[src/rtl/mult_serial_framed.sv]
// Serial-parallel multiplier: X is held in parallel, a arrives LSB first, and the
// product (a*X) mod 2^OUT_W leaves one registered bit per cycle, LSB first.
module mult_serial_framed #(
  parameter int M     = 8,
  parameter int N     = 8,
  parameter int OUT_W = M + N
) (
  input  logic         clk,
  input  logic         rst,
  input  logic         start,
  input  logic         signed_mode,
  input  logic [M-1:0] X,
  input  logic         a_bit,
  output logic         busy,
  output logic         p_bit,
  output logic         p_valid,
  output logic         p_last,
  output logic [1:0]   dbg_state
);

  localparam int CW = $clog2(M + N + 1);
  localparam logic [CW-1:0] LAST  = CW'(OUT_W - 1);
  localparam logic [CW-1:0] N_M1  = CW'(N - 1);

  typedef enum logic [1:0] {
    IDLE  = 2'd0,
    FEED  = 2'd1,
    FLUSH = 2'd2
  } state_t;

  state_t           state_q, state_d;
  logic [CW-1:0]    cnt_q, cnt_d;
  logic [M-1:0]     x_q, x_d;
  logic             sm_q, sm_d;
  logic             a_msb_q, a_msb_d;
  logic [OUT_W-1:0] acc_q, acc_d;
  logic             p_bit_d, p_valid_d, p_last_d;

  // On acceptance the fresh operand and a cleared accumulator are used in the
  // same edge, so no partial sum or carry from a previous frame can leak in.
  logic             accept;
  logic [M-1:0]     x_use;
  logic             sm_use;
  logic [OUT_W-1:0] acc_use;
  logic             sbit;
  logic [M+N-1:0]   x_full;
  logic [OUT_W-1:0] x_ext;
  logic [OUT_W-1:0] sum;

  assign accept  = (state_q == IDLE) && start;
  assign x_use   = accept ? X : x_q;
  assign sm_use  = accept ? signed_mode : sm_q;
  assign acc_use = accept ? '0 : acc_q;
  // FLUSH feeds the sign-extended serial operand: 0 unsigned, bit N-1 signed.
  assign sbit    = (state_q == FLUSH) ? (sm_q & a_msb_q) : a_bit;
  assign x_full  = sm_use ? {{N{x_use[M-1]}}, x_use} : {{N{1'b0}}, x_use};
  assign x_ext   = x_full[OUT_W-1:0];
  // Accumulator holds the running sum above the current bit position; a W-bit
  // width is exact for every bit still to be emitted, so nothing is dropped.
  assign sum     = acc_use + (sbit ? x_ext : '0);

  always_comb begin
    state_d   = state_q;
    cnt_d     = cnt_q;
    x_d       = x_q;
    sm_d      = sm_q;
    a_msb_d   = a_msb_q;
    acc_d     = acc_q;
    p_bit_d   = 1'b0;
    p_valid_d = 1'b0;
    p_last_d  = 1'b0;
    case (state_q)
      IDLE: begin
        if (start) begin
          x_d       = X;
          sm_d      = signed_mode;
          a_msb_d   = 1'b0;
          acc_d     = sum >> 1;
          cnt_d     = CW'(1);
          p_valid_d = 1'b1;
          p_bit_d   = sum[0];
          p_last_d  = (OUT_W == 1);
          state_d   = (OUT_W == 1) ? IDLE : FEED;
        end
      end
      FEED, FLUSH: begin
        acc_d     = sum >> 1;
        cnt_d     = cnt_q + CW'(1);
        p_valid_d = 1'b1;
        p_bit_d   = sum[0];
        if (state_q == FEED && cnt_q == N_M1) a_msb_d = a_bit;
        if (cnt_q == LAST) begin
          p_last_d = 1'b1;
          state_d  = IDLE;
        end else if (cnt_q >= N_M1) begin
          state_d = FLUSH;
        end else begin
          state_d = FEED;
        end
      end
      default: state_d = IDLE;
    endcase
  end

  // p_valid marks a product bit; there is no backpressure, the consumer must
  // take every bit in the cycle it is valid. busy mirrors p_valid by design.
  always_ff @(posedge clk) begin
    if (rst) begin
      state_q <= IDLE;
      cnt_q   <= '0;
      x_q     <= '0;
      sm_q    <= 1'b0;
      a_msb_q <= 1'b0;
      acc_q   <= '0;
      p_bit   <= 1'b0;
      p_valid <= 1'b0;
      p_last  <= 1'b0;
      busy    <= 1'b0;
    end else begin
      state_q <= state_d;
      cnt_q   <= cnt_d;
      x_q     <= x_d;
      sm_q    <= sm_d;
      a_msb_q <= a_msb_d;
      acc_q   <= acc_d;
      p_bit   <= p_bit_d;
      p_valid <= p_valid_d;
      p_last  <= p_last_d;
      busy    <= p_valid_d;
    end
  end

  assign dbg_state = state_q;

endmodule

[config.mk]
export PLATFORM = ihp-sg13g2
export DESIGN_NAME = mult_serial_framed
export DESIGN_NICKNAME = d
export VERILOG_FILES = /design/src/rtl/mult_serial_framed.sv
export SDC_FILE = /design/constraint.sdc
export NUM_CORES = 1
export LEC_CHECK = 0
export BUFFER_PORTS_ARGS = -buffer_cell sg13g2_buf_2
export CORE_MARGIN = 24
export CORE_UTILIZATION = 55
export DETAILED_ROUTE_END_ITERATION = 7
export PLACE_DENSITY = 0.74
export SLEW_MARGIN = 0
export SYNTH_ARGS = -nofsm -noshare
export SYNTH_HDL_FRONTEND = slang
export SYNTH_SLANG_ARGS = --single-unit
[constraint.sdc]
create_clock -name clk -period 3.1 [get_ports clk]
set_input_delay 0.31 -clock clk [delete_from_list [all_inputs] [get_ports clk]]
set_output_delay 0.31 -clock clk [all_outputs]
set_load 0.005 [all_outputs]
# Word-level counts from Yosys, hierarchy flattened
# Index checks and enable logic that the tools add are counted.
[totals]
out_inout_bits = 6
input_bits = 13
elab_cells = 51
ff_bits = 36
[op_classes]
eq_ne = 6
n_addsub = 2
n_lt_le_gt_ge = 1
n_reduce_logical = 9
mux = 22
bitwise_logic = 2
[op_table]
columns = ["op", "count"]
rows = [
  ["$mux W16", 4],
  ["$pmux W16 S2", 1],
  ["$add A16 B16 Y16", 1],
  ["$pmux W5 S2", 1],
  ["$mux W8", 1],
  ["$mux W1", 7],
  ["$mux W2", 3],
  ["$pmux W1 S2", 3],
  ["$add A5 B1 Y5 const B", 1],
  ["$eq A5 B3 Y1 const B", 1],
  ["$eq A5 B4 Y1 const B", 1],
  ["$ge A5 B3 Y1 const B", 1],
  ["$mux W5", 1],
  ["$ne A2 B2 Y1 const B", 2],
  ["$pmux W2 S2", 1],
  ["$reduce_and A2 Y1", 2],
  ["$reduce_or A2 Y1", 2],
  ["$reduce_and A3 Y1", 1],
  ["$eq A2 B1 Y1 const B", 1],
  ["$eq A2 B2 Y1 const B", 1],
  ["$logic_and A1 B1 Y1", 2],
  ["$logic_not A2 Y1", 1],
  ["$reduce_bool A2 Y1", 1],
  ["$and A1 B1 Y1", 1],
  ["$not A1 Y1", 1],
]

# Longest topological paths before layout
# Gate-level depths: netlist (run 1).
[depth]
word_depth = 8
ltp_mapped = 11
depth_no_buf = 9

# Worst setup path after synthesis (run 1)
# No wires, ideal clock.
[synth_timing]
path_type = "input port to flip-flop"
startpoint = "input a_bit"
endpoint = "register acc_q[13]"
slack_ps = 1318
setup_ps = 126
n_path_buf = 2
stages = 10
required_ps = 2974
t_arrival_ps = 1655
cell_sequence = "buf_1 > nand4_1 > a221oi_1 > o21ai_1 > nand3b_1 > a22oi_1 > buf_2 > mux2_1 > mux2_1 > a21oi_1"
[synth_via]
elab_chain_cells = 5
[synth_rtl]
columns = ["element", "line_no", "source"]
rows = [
  ["start: declaration", "13", "input logic a_bit,"],
  ["$mux W1 *", "55", "assign sbit = (state_q == FLUSH) ? (sm_q & a_msb_q) : a_bit;"],
  ["$mux W16 *", "60", "assign sum = acc_use + (sbit ? x_ext : '0);"],
  ["$add A16 B16 Y16 *", "60", ""],
  ["$mux W16", "74", "if (start) begin"],
  ["$pmux W16 S2 *", "72", "case (state_q)"],
  ["end signal: assignment", "114", "acc_q <= '0;"],
  ["end signal: assignment", "125", "acc_q <= acc_d;"],
  ["end: declaration", "36", "logic [OUT_W-1:0] acc_q, acc_d;"],
]
# Every way passes the cells marked *; elsewhere a longest branch is shown, timed or not. The select of a mux whose other input is x is not followed.
# A chain may end at the register's enable or synchronous reset.

# Final worst setup path (run 1)
[layout_timing]
startpoint = "register state_q[1] (netlist: dbg_state[1])"
endpoint = "register acc_q[13]"
[layout_via]
elab_chain_cells = 8
word_cells_on_any_way = 17
cone_classes = "add/sub: 1; eq/ne: 3; mux: 8; reduce/logical: 5"
[layout_rtl]
columns = ["element", "line_no", "source"]
rows = [
  ["start: declaration", "31", "state_t state_q, state_d;"],
  ["start signal: assignment", "120", "state_q <= state_d;"],
  ["$logic_not A2 Y1", "50, 72", ""],
  ["$logic_and A1 B1 Y1", "50", "assign accept = (state_q == IDLE) && start;"],
  ["$mux W8 or $mux W1 (tied branches)", "51, 52", ""],
  ["$mux W16", "56", "assign x_full = sm_use ? {{N{x_use[M-1]}}, x_use} : {{N{1'b0}}, x_use};"],
  ["$mux W16", "60", ""],
  ["$add A16 B16 Y16", "60", ""],
  ["$mux W16", "74", ""],
  ["$pmux W16 S2", "72", ""],
]
# Several ways; a longest one is shown, not always the timed one. The select of a mux whose other input is x is not followed.

==> results of run 1 <==
state kept, by name, indices dropped and copies added (netlist names):
name,flops
cnt_q,5
p_valid,1
dbg_state,2
x_q,8
p_bit,1
sm_q,1
a_msb_q,1
acc_q,15
p_last,1
cells by family after synthesis:
logic type,share of synthesized area
flip-flops,0.3431
multiplexers,0.02904
XOR/XNOR,0.04066
other,0.001452
buffers and inverters,0.05627
AO/OA/AOI/OAI,0.2373
AND/OR/NAND/NOR,0.2922
through the flow:
| stage | power, µW | setup WS [ns] | hold slack (ns) | instances |
|---|---|---|---|---|
| 2_1_floorplan | 769.5 | 1.318 | 0.2943 | 419 |
| 3_3_place_gp | 810.0 | 0.9448 | 0.3222 | 438 |
| 3_5_place_dp | 812.1 | 0.8887 | 0.3279 | 438 |
| 4_1_cts | 1035 | 0.9383 | 0.2475 | 452 |
| 5_1_grt | 1079 | 0.7323 | 0.2428 | 452 |
| 6_report | 1030 | 0.9008 | 0.2681 | 452 |
layout make-up:
| class | count | area, µm² | area share |
|---|---|---|---|
| clock buffers | 9 | 130.6 | 0.02361 |
| clock inverters | 5 | 27.22 | 0.004920 |
| inverters | 16 | 87.09 | 0.01574 |
| multi-input cells | 312 | 2996 | 0.5415 |
| flip-flops and latches | 35 | 1715 | 0.3099 |
| tie cells | 35 | 254.0 | 0.04592 |
| repair buffers | 40 | 323.0 | 0.05838 |
metal layers:
| layer | track usage | share of wire |
|---|---|---|
| Metal4 | 0.004583 | 0.075 |
| Metal3 | 0.1098 | 0.43 |
| Metal2 | 0.1799 | 0.50 |
| Metal5 | 0 | 0.0035 |
tightest hold or removal path: cells and delay by family:
kind	cells	cell delay (ns)
buffers and inverters	1	0.06
AND/OR/NAND/NOR	1	0.03
AO/OA/AOI/OAI	1	0.05
cells in the final DEF (no fill, tap or decap), drive strengths merged, types with 2 or more instances in the layout:
cell    instances
nand3b          4
xnor2           9
and3            5
and2           11
nor2           41
nand2b          5
a21oi          47
mux2            8
nor4            4
xor2            5
a22oi          15
o21ai          39
nor3           10
buf            49
a21o           10
nand3          13
inv            21
tiehi          35
nand2          52
a221oi          8
nor2b          11
or2             3
and4            2
dfrbpq         35
nand4           8
where the power goes:
part | internal [µW] | total (µW) | switching, µW
Combinational | 54.9 | 149 | 93.9
Sequential | 639 | 659 | 20.7
Clock | 111 | 222 | 110
final timing paths:
| kind | to | slack (ns) | depth (start not counted) |
|---|---|---|---|
| max | acc_q[13] | 0.90 | 10 |
| min | sm_q | 0.27 | 3 |
| min reg2reg | acc_q[1] | 0.33 | 2 |
| max reg2reg | acc_q[13] | 0.90 | 10 |
==> metrics, run 1 <==
status completed; Final Hold Fails 0; drt wl/cell 22.57 µm; synthesized area 4999 µm²; Synth area leader dfrbpq_1; LEAKAGE 0.2040 µW; Well Taps 0; Metal3 WL 4.353 mm; Total Neg Setup Slack 0 ns; Metal2 WL 5.051 mm; final worst path period share 0.7094; PostCTS Resize Cnt 0; layout cell share with drive strength beyond 1 0.06195; drt total wl 10.20 mm; Slew HR 0.8757; vias per cell around 6.4; number of buffers added on ports 18; critical path peak fanout 8; hold-fix buffers at CTS 0; Tmin final 2.199 ns; final clock skew roughly 0.0070 ns; worst r2r src dbg_state[1]; most frequent cell after synthesis nand2_1; RePlAce Congestion 0.4458; top cells by count, synth nand2_1, a21oi_1, nor2_1; HP Class in2reg; startpoint types flop; Die X 143.3 µm; post-route cell area roughly 5500 µm²; Max-cap violations 0; Post-synth top flop dfrbpq_1; vias 2903; arrival time worst endpoint 2.30 ns; pwr dens 186.2 nW/µm²; fillers 503; slew of the pin with the lowest slew margin 0.3117 ns; Crit. End Element flop; P&R area growth vs syn 10.67%; final setup violation count 0; Crit. Startpoint dbg_state[1]; dpl hpwl 8.069 mm; Area after DPL 5374 µm²; syn avg cell area 12.98 µm²; ANT cells 0; H-Tree Depth 3; Slew Viols, Final 0; postcts setup bufs 0; Num CTS Buffers 9; Synth Warn # 1; grt ovf 0; HP Start signed_mode; Metal4 Wirelength 762 µm; largest net degree at the start of global routing 9; DRC viols 0; row cnt 24; Buf/Inv on CP 1; Peak VDD IR 4247 µV; crit-path max cell delay 0.30 ns; Pre-antenna DRT Iters 4; RSZ-0062 raised after global routing false; CP max stage cell a22oi_1; Clock Sinks 35; post-synth top area share 0.3431; initial core utilization 0.5798; CTS tree done; total die area 20540 µm²; Finished Core Util 0.6416; critical path type reg2reg; cell family with most CP delay multiplexers; number of global-route vias before repair 2811; sequential share of the synthesized area 0.3431; number of antenna violations at the first check in global routing 0; Routed Antenna Nets 0; Synth area leaders dfrbpq_1, a21oi_1, nand2_1; Reg clk slew, reported paths ~0.04 ns; Max Freq 454.7 MHz; WP data required 3.20 ns; CP dominant cell by count mux2_1; first-pass GRT wire length 16.73 mm; Synth cell types 30; total track usage 0.07136; crit-path cells nor2b_1 > mux2_1 > buf_1 > mux2_1 > a22oi_1 > nand3b_1 > a22oi_1 > mux2_1 > mux2_1 > a21oi_1; Total Nets Final about 460; Synth Instances 385; clock network latency to the later pin of the worst-skew pair between 0.2 and 0.25 ns; Yosys reg bits 35; I/O pin cnt 19; Iteration-0 DRC Markers between 200 and 250; clk root buf buf_4; Max clock buf depth 2; CORE AREA roughly 8600 µm²; max-fanout violation count 0; Die Y ~140 µm
No activity file was read; power rests on OpenSTA's default activity.
==> run 2: changes to the inputs <==
--- a/config.mk
+++ b/config.mk
@@ -5,11 +5,12 @@
 export SDC_FILE = /design/constraint.sdc
 export NUM_CORES = 1
 export LEC_CHECK = 0
+export ABC_AREA = 1
 export BUFFER_PORTS_ARGS = -buffer_cell sg13g2_buf_2
 export CORE_MARGIN = 24
-export CORE_UTILIZATION = 55
+export CORE_UTILIZATION = 54
 export DETAILED_ROUTE_END_ITERATION = 7
-export PLACE_DENSITY = 0.74
+export PLACE_DENSITY = 0.78
 export SLEW_MARGIN = 0
 export SYNTH_ARGS = -nofsm -noshare
 export SYNTH_HDL_FRONTEND = slang
==> constraint.sdc (replaced) <==
create_clock -name clk -period 1.9 [get_ports clk]
set_input_delay 0.19 -clock clk [delete_from_list [all_inputs] [get_ports clk]]
set_output_delay 0.19 -clock clk [all_outputs]
set_load 0.005 [all_outputs]
==> run 2 against run 1 <==
  * The flow now finishes with violations (setup timing)
  * First-iteration DRC count is 19% lower
  * Clock power increased by 61%
  * Wire length down 15%
  * Register-to-register slack got worse by 1.1 ns
  * Die area decreased by 13%
  * Synthesized area fell by 20%
  * Largest power group unchanged
==> metrics, run 2 <==
status finished, violations left; violations in the final reports setup timing; Metal4 Wirelength 724 µm (-5.0%); post-route insts no fill 462 (+2.2%); slew of the pin with the lowest slew margin 0.2335 ns (-0.07823 ns); Synth cell types 29 (-3.3%); H-Tree Depth 3 (unchanged); most frequent cells in the layout buf_1, inv_1, o21ai_1; CORE AREA 7105 µm² (-18%); Simple-Gate Fraction of Synth Area 0.2847 (-0.007550); final worst slack -0.2050 ns (-1.106 ns); max FFs per register 15 (unchanged); Die Y 133.8 µm (-6.6%); Max clock buf depth 2 (unchanged); post-route cell area 5343 µm² (-3.4%); DRC viols 0 (unchanged); final worst path period share 1.108 (+0.3985); CTS tree done; total track usage 0.06641 (-0.004959); most frequent cell after synthesis inv_1; Most flops, register acc_q; critical path type reg2reg; HP Class in2reg; Num CTS Buffers 9 (unchanged); number of global-route vias before repair 2360 (-16%); I/O pin cnt 19 (unchanged); Yosys reg bits 35 (unchanged); largest family of logic cells by synthesized area simple AND/OR/NAND/NOR gates; reg-to-reg endpoint acc_q[13]; arrival time worst endpoint 2.21 ns (-0.09 ns); xor/xnor share of the synthesized area 0.02190 (-0.01876); post-synth top area share 0.4311 (+0.08807); reg2reg setup slack -0.20 ns (-1.11 ns); WP data required 2.00 ns (-1.20 ns); WHS Endpoint x_q[1]; biggest regs acc_q x15, x_q x8, cnt_q x5; number of antenna violations at the first check in global routing 0 (unchanged); synthesized area 3977 µm² (-20%); post-synthesis mux area share 0.01369 (-0.01535); Synth area leaders dfrbpq_1, o21ai_1, nor2_1; post-synthesis compound-gate area fraction 0.1638 (-0.07355); grt ovf 0 (unchanged); Peak VDD IR 2283 µV (-46%); Post-synth top flop dfrbpq_1; number of buffers added on ports 18 (unchanged); Well Taps 0 (unchanged); Reg clk slew, reported paths 0.04 ns (about the same); Total Nets Final 472 (+2.2%); Clock Sinks 35 (unchanged); Routed Antenna Nets 0 (unchanged); Power Total 1639 µW (+59%); Metal3 WL 3.299 mm (-24%); first-pass GRT wire length 13.59 mm (-19%); Final Hold Fails 0 (unchanged); vias 2477 (-15%); top cells by count, synth inv_1, o21ai_1, nor2_1; RSZ-0062 raised after global routing true; Synth Warn # 1 (unchanged); Crit. Startpoint dbg_state[0]; P&R area growth vs syn 34.35%; clock network latency to the later pin of the worst-skew pair 0.22 ns (about the same); ANT cells 0 (unchanged); Crit. End Element flop; initial core utilization 0.5598 (-0.02000); LEAKAGE 0.1379 µW (-32%); final setup violation count 11 (+11); Total Neg Setup Slack -1.639 ns (-1.639 ns); drt wl/cell 18.81 µm (-17%); worst r2r src dbg_state[0]; pwr dens 306.7 nW/µm² (+65%); row cnt 22 (-8.3%); clk root buf buf_4; sequential share of the synthesized area 0.4311 (+0.08807); syn avg cell area 13.35 µm² (+2.8%); dpl hpwl 5.434 mm (-33%); Max-cap violations 0 (unchanged); Slew Viols, Final 0 (unchanged); hold-fix buffers at CTS 0 (unchanged); max-fanout violation count 0 (unchanged); Metal2 WL 4.633 mm (-8.3%); R2R depth 25 (+15); leading cell type in the layout, fill and taps excluded buf_1; dpl cells 393 (-10%); startpoint types flop; vias per cell 5.361 (-17%); final clock skew 0.005343 ns (-0.001692 ns); Iteration-0 DRC Markers 188 (-19%); Pre-antenna DRT Iters 4 (unchanged); drt total wl 8.692 mm (-15%); RePlAce Congestion 0.4897 (+9.8%); Slew HR 0.9069 (+0.03120); largest net degree at the start of global routing 9 (unchanged); Synth area leader dfrbpq_1; Area after DPL 4694 µm² (-13%); hold path cells 2 (-1); Max Freq 475.1 MHz (+4.5%); HP Start rst; critical path peak fanout 5 (-3); total die area 17910 µm² (-13%); Tmin final 2.105 ns (-0.09420 ns); Die X 133.8 µm (-6.6%); layout cell share with drive strength beyond 1 0.1537 (+0.09173); Synth Instances 298 (-23%); DP Worst Slack -0.1020 ns (-0.9907 ns)
==> run 2: layer usage <==
metal	share of wire	GRT usage	vias up
Metal5	0.0038	0	-
Metal4	0.083	0.004168	2
Metal3	0.38	0.09075	109
Metal2	0.53	0.1823	1082
Metal1	-	-	1284
==> run 2: cell families (layout without fill, tap and decap cells) <==
group | count (synthesis) | count (layout)
simple gates | 132 | 132
flops | 35 | 35
buf+inv | 53 | 183
compound gates | 68 | 68
mux | 3 | 3
xor+xnor | 6 | 6
other cells | 1 | 35
==> run 2: critical path, stage by stage (launching register included) <==
cell and delay, ns:
dfrbpq_2 0.20, nor2_2 0.08, nand2_2 0.10, buf_4 0.11, nand2_1 0.04, nand2_2 0.07, nor3_2 0.10, a21oi_2 0.10
nand2_2 0.05, nand3_1 0.14, nand2_2 0.08, buf_1 0.08, nand3_1 0.08, nand2_2 0.05, nand2_2 0.06, nand2_2 0.04
nand4_1 0.12, nand2_2 0.06, nand3_1 0.09, nand2_2 0.05, nand3_1 0.09, nand2_1 0.05, nand2_1 0.05, nand2_1 0.04
nor2b_1 0.03, nor2b_1 0.04
==> run 2: worst max path at each step <==
| stage | endpoint | slack, ns | cells past startpoint |
|---|---|---|---|
| 2_1_floorplan | acc_q[13] | 0.04 | 21 |
| 3_3_place_gp | acc_q[12] | -0.07 | 20 |
| 3_5_place_dp | acc_q[12] | -0.10 | 20 |
| 4_1_cts | acc_q[12] | -0.06 | 18 |
| 5_1_grt | acc_q[1] | -0.40 | 21 |
| 6_report | acc_q[13] | -0.20 | 25 |
==> run 2: stage by stage <==
step / hold slack [ns] / util
final: 0.1508 / 0.7520
after global routing: 0.1393 / 0.7520
after CTS: 0.1415 / 0.7380
after detailed placement: 0.2797 / 0.6606
after global placement: 0.2703 / 0.6606
after floorplan: 0.2614 / -
==> run 2: final cells by class <==
class,count,area [µm²]
Clock buffer,9,130.6
Clock inverter,5,27.22
Fill cell,339,1762
Inverter,47,259.5
Multi-Input combinational cell,209,1983
Sequential cell,35,1718
Tie cell,35,254.0
Timing Repair Buffer,122,970.7
==> run 2: power breakdown <==
part | switching, µW | total [µW] | internal [µW]
clock | 176 | 357 | 181
combinational | 135 | 227 | 91.8
sequential | 10.6 | 1060 | 1040
total | 321 | 1640 | 1320
==> run 2: timing repair <==
| action | CTS | global route |
|---|---|---|
| endpoints found under the hold margin | 0 | 0 |
| setup endpoints to repair | 4 | 14 |
| gates resized for setup | 14 | 7 |
| pin swaps | 7 | 7 |
| setup buffers | 45 | 11 |
==> run 3: changes to the inputs <==
--- a/config.mk
+++ b/config.mk
@@ -11,7 +11,8 @@
 export CORE_UTILIZATION = 54
 export DETAILED_ROUTE_END_ITERATION = 7
 export PLACE_DENSITY = 0.78
-export SLEW_MARGIN = 0
+export SKIP_LAST_GASP = 1
+export SLEW_MARGIN = 10
 export SYNTH_ARGS = -nofsm -noshare
 export SYNTH_HDL_FRONTEND = slang
 export SYNTH_SLANG_ARGS = --single-unit
==> run 3 against run 2 <==
  * The run still ends with setup timing unresolved
  * Flip-flop and latch count unchanged
  * Largest power group unchanged
  * Critical endpoint is now dbg_state[0]
  * Highest routed layer is now Metal4
  * Die area unchanged
  * Critical path type is now reg2out
  * Cell count is 2.6% higher
  * Register-to-register slack got worse by 0.04 ns
  * Critical path depth is 1 lower
  * Hold slack got worse by 0.0082 ns
  * Via count rose by 1.3%
  * Count of clock-buffer cells in the layout unchanged
==> metrics, run 3 (synthesized netlist as in run 2, its figures left out) <==
WP data required 1.71 ns (-0.29 ns); Reg clk slew, reported paths 0.04 ns (about the same); grt Metal4 use 0.004168 (unchanged); drt wl/cell 18.51 µm (-1.6%); row cnt 22 (unchanged); LEAKAGE 0.1336 µW (-3.2%); register area 1718 µm² (unchanged); Max-cap violations 0 (unchanged); CTS tree done; Routed Antenna Nets 0 (unchanged); ANT cells 0 (unchanged); Well Taps 0 (unchanged); Peak VDD IR 2461 µV (+7.8%); vias 2508 (+1.3%); max-fanout violation count 0 (unchanged); slew of the pin with the lowest slew margin 0.2783 ns (+0.04482 ns); Iteration-0 DRC Markers 183 (-2.7%); most frequent cells in the layout buf_1, inv_1, o21ai_1; Num CTS Buffers 9 (unchanged); Total Neg Setup Slack -1.421 ns (+0.2181 ns); Max Freq 452.3 MHz (-4.8%); Total Nets Final 484 (+2.5%); Finished Core Util 0.7633 (+0.01124); number of buffers added on ports 18 (unchanged); hold-fix buffers at CTS 0 (unchanged); Crit. End Element primary output; number of global-route vias before repair 2328 (-1.4%); switching pwr 332.7 µW (+3.5%); Pre-antenna DRT Iters 4 (unchanged); Slew HR 0.8890 (-0.01787); Die Y 133.8 µm (unchanged); grt Metal3 use 0.08895 (-0.001795); total die area 17910 µm² (unchanged); I/O pin cnt 19 (unchanged); status finished, violations left; multi-input logic area 1985 µm² (about the same); DRC viols 0 (unchanged); violations in the final reports setup timing; max FFs per register 15 (unchanged); pwr dens 305.8 nW/µm² (-0.29%); first-pass GRT wire length 13.36 mm (-1.6%); final setup violation count 9 (-2); Power Total 1659 µW (+1.2%); Max clock buf depth 2 (unchanged); RSZ-0062 raised after global routing true; H-Tree Depth 3 (unchanged); drt total wl 8.772 mm (+0.92%); final clock skew 0.005450 ns (+0.0001077 ns); leading cell type in the layout, fill and taps excluded buf_1; HP Class in2reg; final worst path period share 1.164 (+0.05582); critical path type reg2out; total track usage 0.06567 (-0.0007372); clock power share 0.219 (about the same); grt ovf 0 (unchanged); dpl hpwl 5.434 mm (unchanged); biggest regs acc_q x15, x_q x8, cnt_q x5; Most flops, register acc_q; critical path peak fanout 4 (-1); DP Worst Slack -0.1020 ns (unchanged); Final Hold Fails 0 (unchanged); startpoint types flop; number of antenna violations at the first check in global routing 0 (unchanged); Tmin final 2.211 ns (+0.1061 ns); initial core utilization 0.5598 (unchanged); Clock Sinks 35 (unchanged); layout cell share with drive strength beyond 1 0.1477 (-0.006000); logic gate share of total power 0.145 (+0.007); Slew Viols, Final 0 (unchanged); CORE AREA 7105 µm² (unchanged); P&R area growth vs syn 36.36%; Int Pwr 1326 µW (+0.63%); RePlAce Congestion 0.4897 (unchanged); largest net degree at the start of global routing 9 (unchanged); clk root buf buf_4; arrival time worst endpoint 2.02 ns (-0.19 ns); global routing's busiest layer Metal2; Reg power frac 0.636 (-0.008); final worst slack -0.3110 ns (-0.1061 ns); Die X 133.8 µm (unchanged); vias per cell 5.291 (-1.3%); Metal2 Resource Use GR 0.1813 (-0.001042); fillers 333 (-1.8%); sw frac 0.2006 (+0.004500); Min Hold Slack 0.1426 ns (-0.008181 ns); clock network latency to the later pin of the worst-skew pair 0.23 ns (about the same)
==> run 3: cell types whose count changed in the layout (fill, tap and decap cells not counted), sizes merged <==
cell,delta
buf,+12
==> run 3: repair_timing <==
item,4_1_cts,5_1_grt
pin swaps,7,12
endpoints found under the setup margin,4,14
resized for setup,11,10
setup buffers,45,34
==> run 3: layout make-up <==
type                            instances  area share
Inverter                               47     0.04784
Clock buffer                            9     0.02409
Tie cell                               35     0.04684
Multi-Input combinational cell        209      0.3660
Clock inverter                          5    0.005018
Timing Repair Buffer                  134      0.1934
Sequential cell                        35      0.3168
==> run 3: power by group through the flow <==
stage | Combinational [µW] | Sequential (µW) | Clock (µW)
2_1_floorplan | 132 | 1060 | 0
3_3_place_gp | 189 | 1060 | 0
3_5_place_dp | 193 | 1070 | 0
4_1_cts | 206 | 1050 | 369
5_1_grt | 270 | 1060 | 405
6_report | 241 | 1050 | 363
==> run 3: worst max-delay path, stage by stage, from the launching register on <==
cell and delay [ns]:
dfrbpq_2 0.21, buf_1 0.09, buf_1 0.07, buf_1 0.06
buf_1 0.06, buf_1 0.06, buf_1 0.06, buf_1 0.07
buf_1 0.07, buf_1 0.06, buf_1 0.06, buf_1 0.07
buf_1 0.07, buf_1 0.07, buf_1 0.06, buf_1 0.06
buf_1 0.06, buf_1 0.06, buf_1 0.06, buf_1 0.06
buf_1 0.06, buf_1 0.08, buf_1 0.08, buf_1 0.07
buf_2 0.08
==> run 3: path summary, 6_finish.rpt <==
| kind | slack [ns] | endpoint | start | depth (start not counted) |
|---|---|---|---|---|
| setup / recovery | -0.31 | dbg_state[0] | dbg_state[0] | 24 |
| hold / removal | 0.14 | x_q[1] | rst | 2 |
| setup reg to reg | -0.24 | acc_q[12] | dbg_state[0] | 22 |
| hold reg to reg | 0.29 | cnt_q[2] | cnt_q[2] | 2 |
==> run 3: metrics by stage <==
stage / instances / area, µm²
global placement: 393 / 4694
finish: 474 / 5423
CTS: 452 / 5227
floorplan: 332 / 4224
detailed placement: 393 / 4694
global route: 474 / 5423
==> run 3: metal layers <==
layer / vias up / wire (µm)
Metal4: 0 / 770
Metal3: 118 / 3293
Metal5: - / 0
Metal1: 1309 / -
Metal2: 1081 / 4709
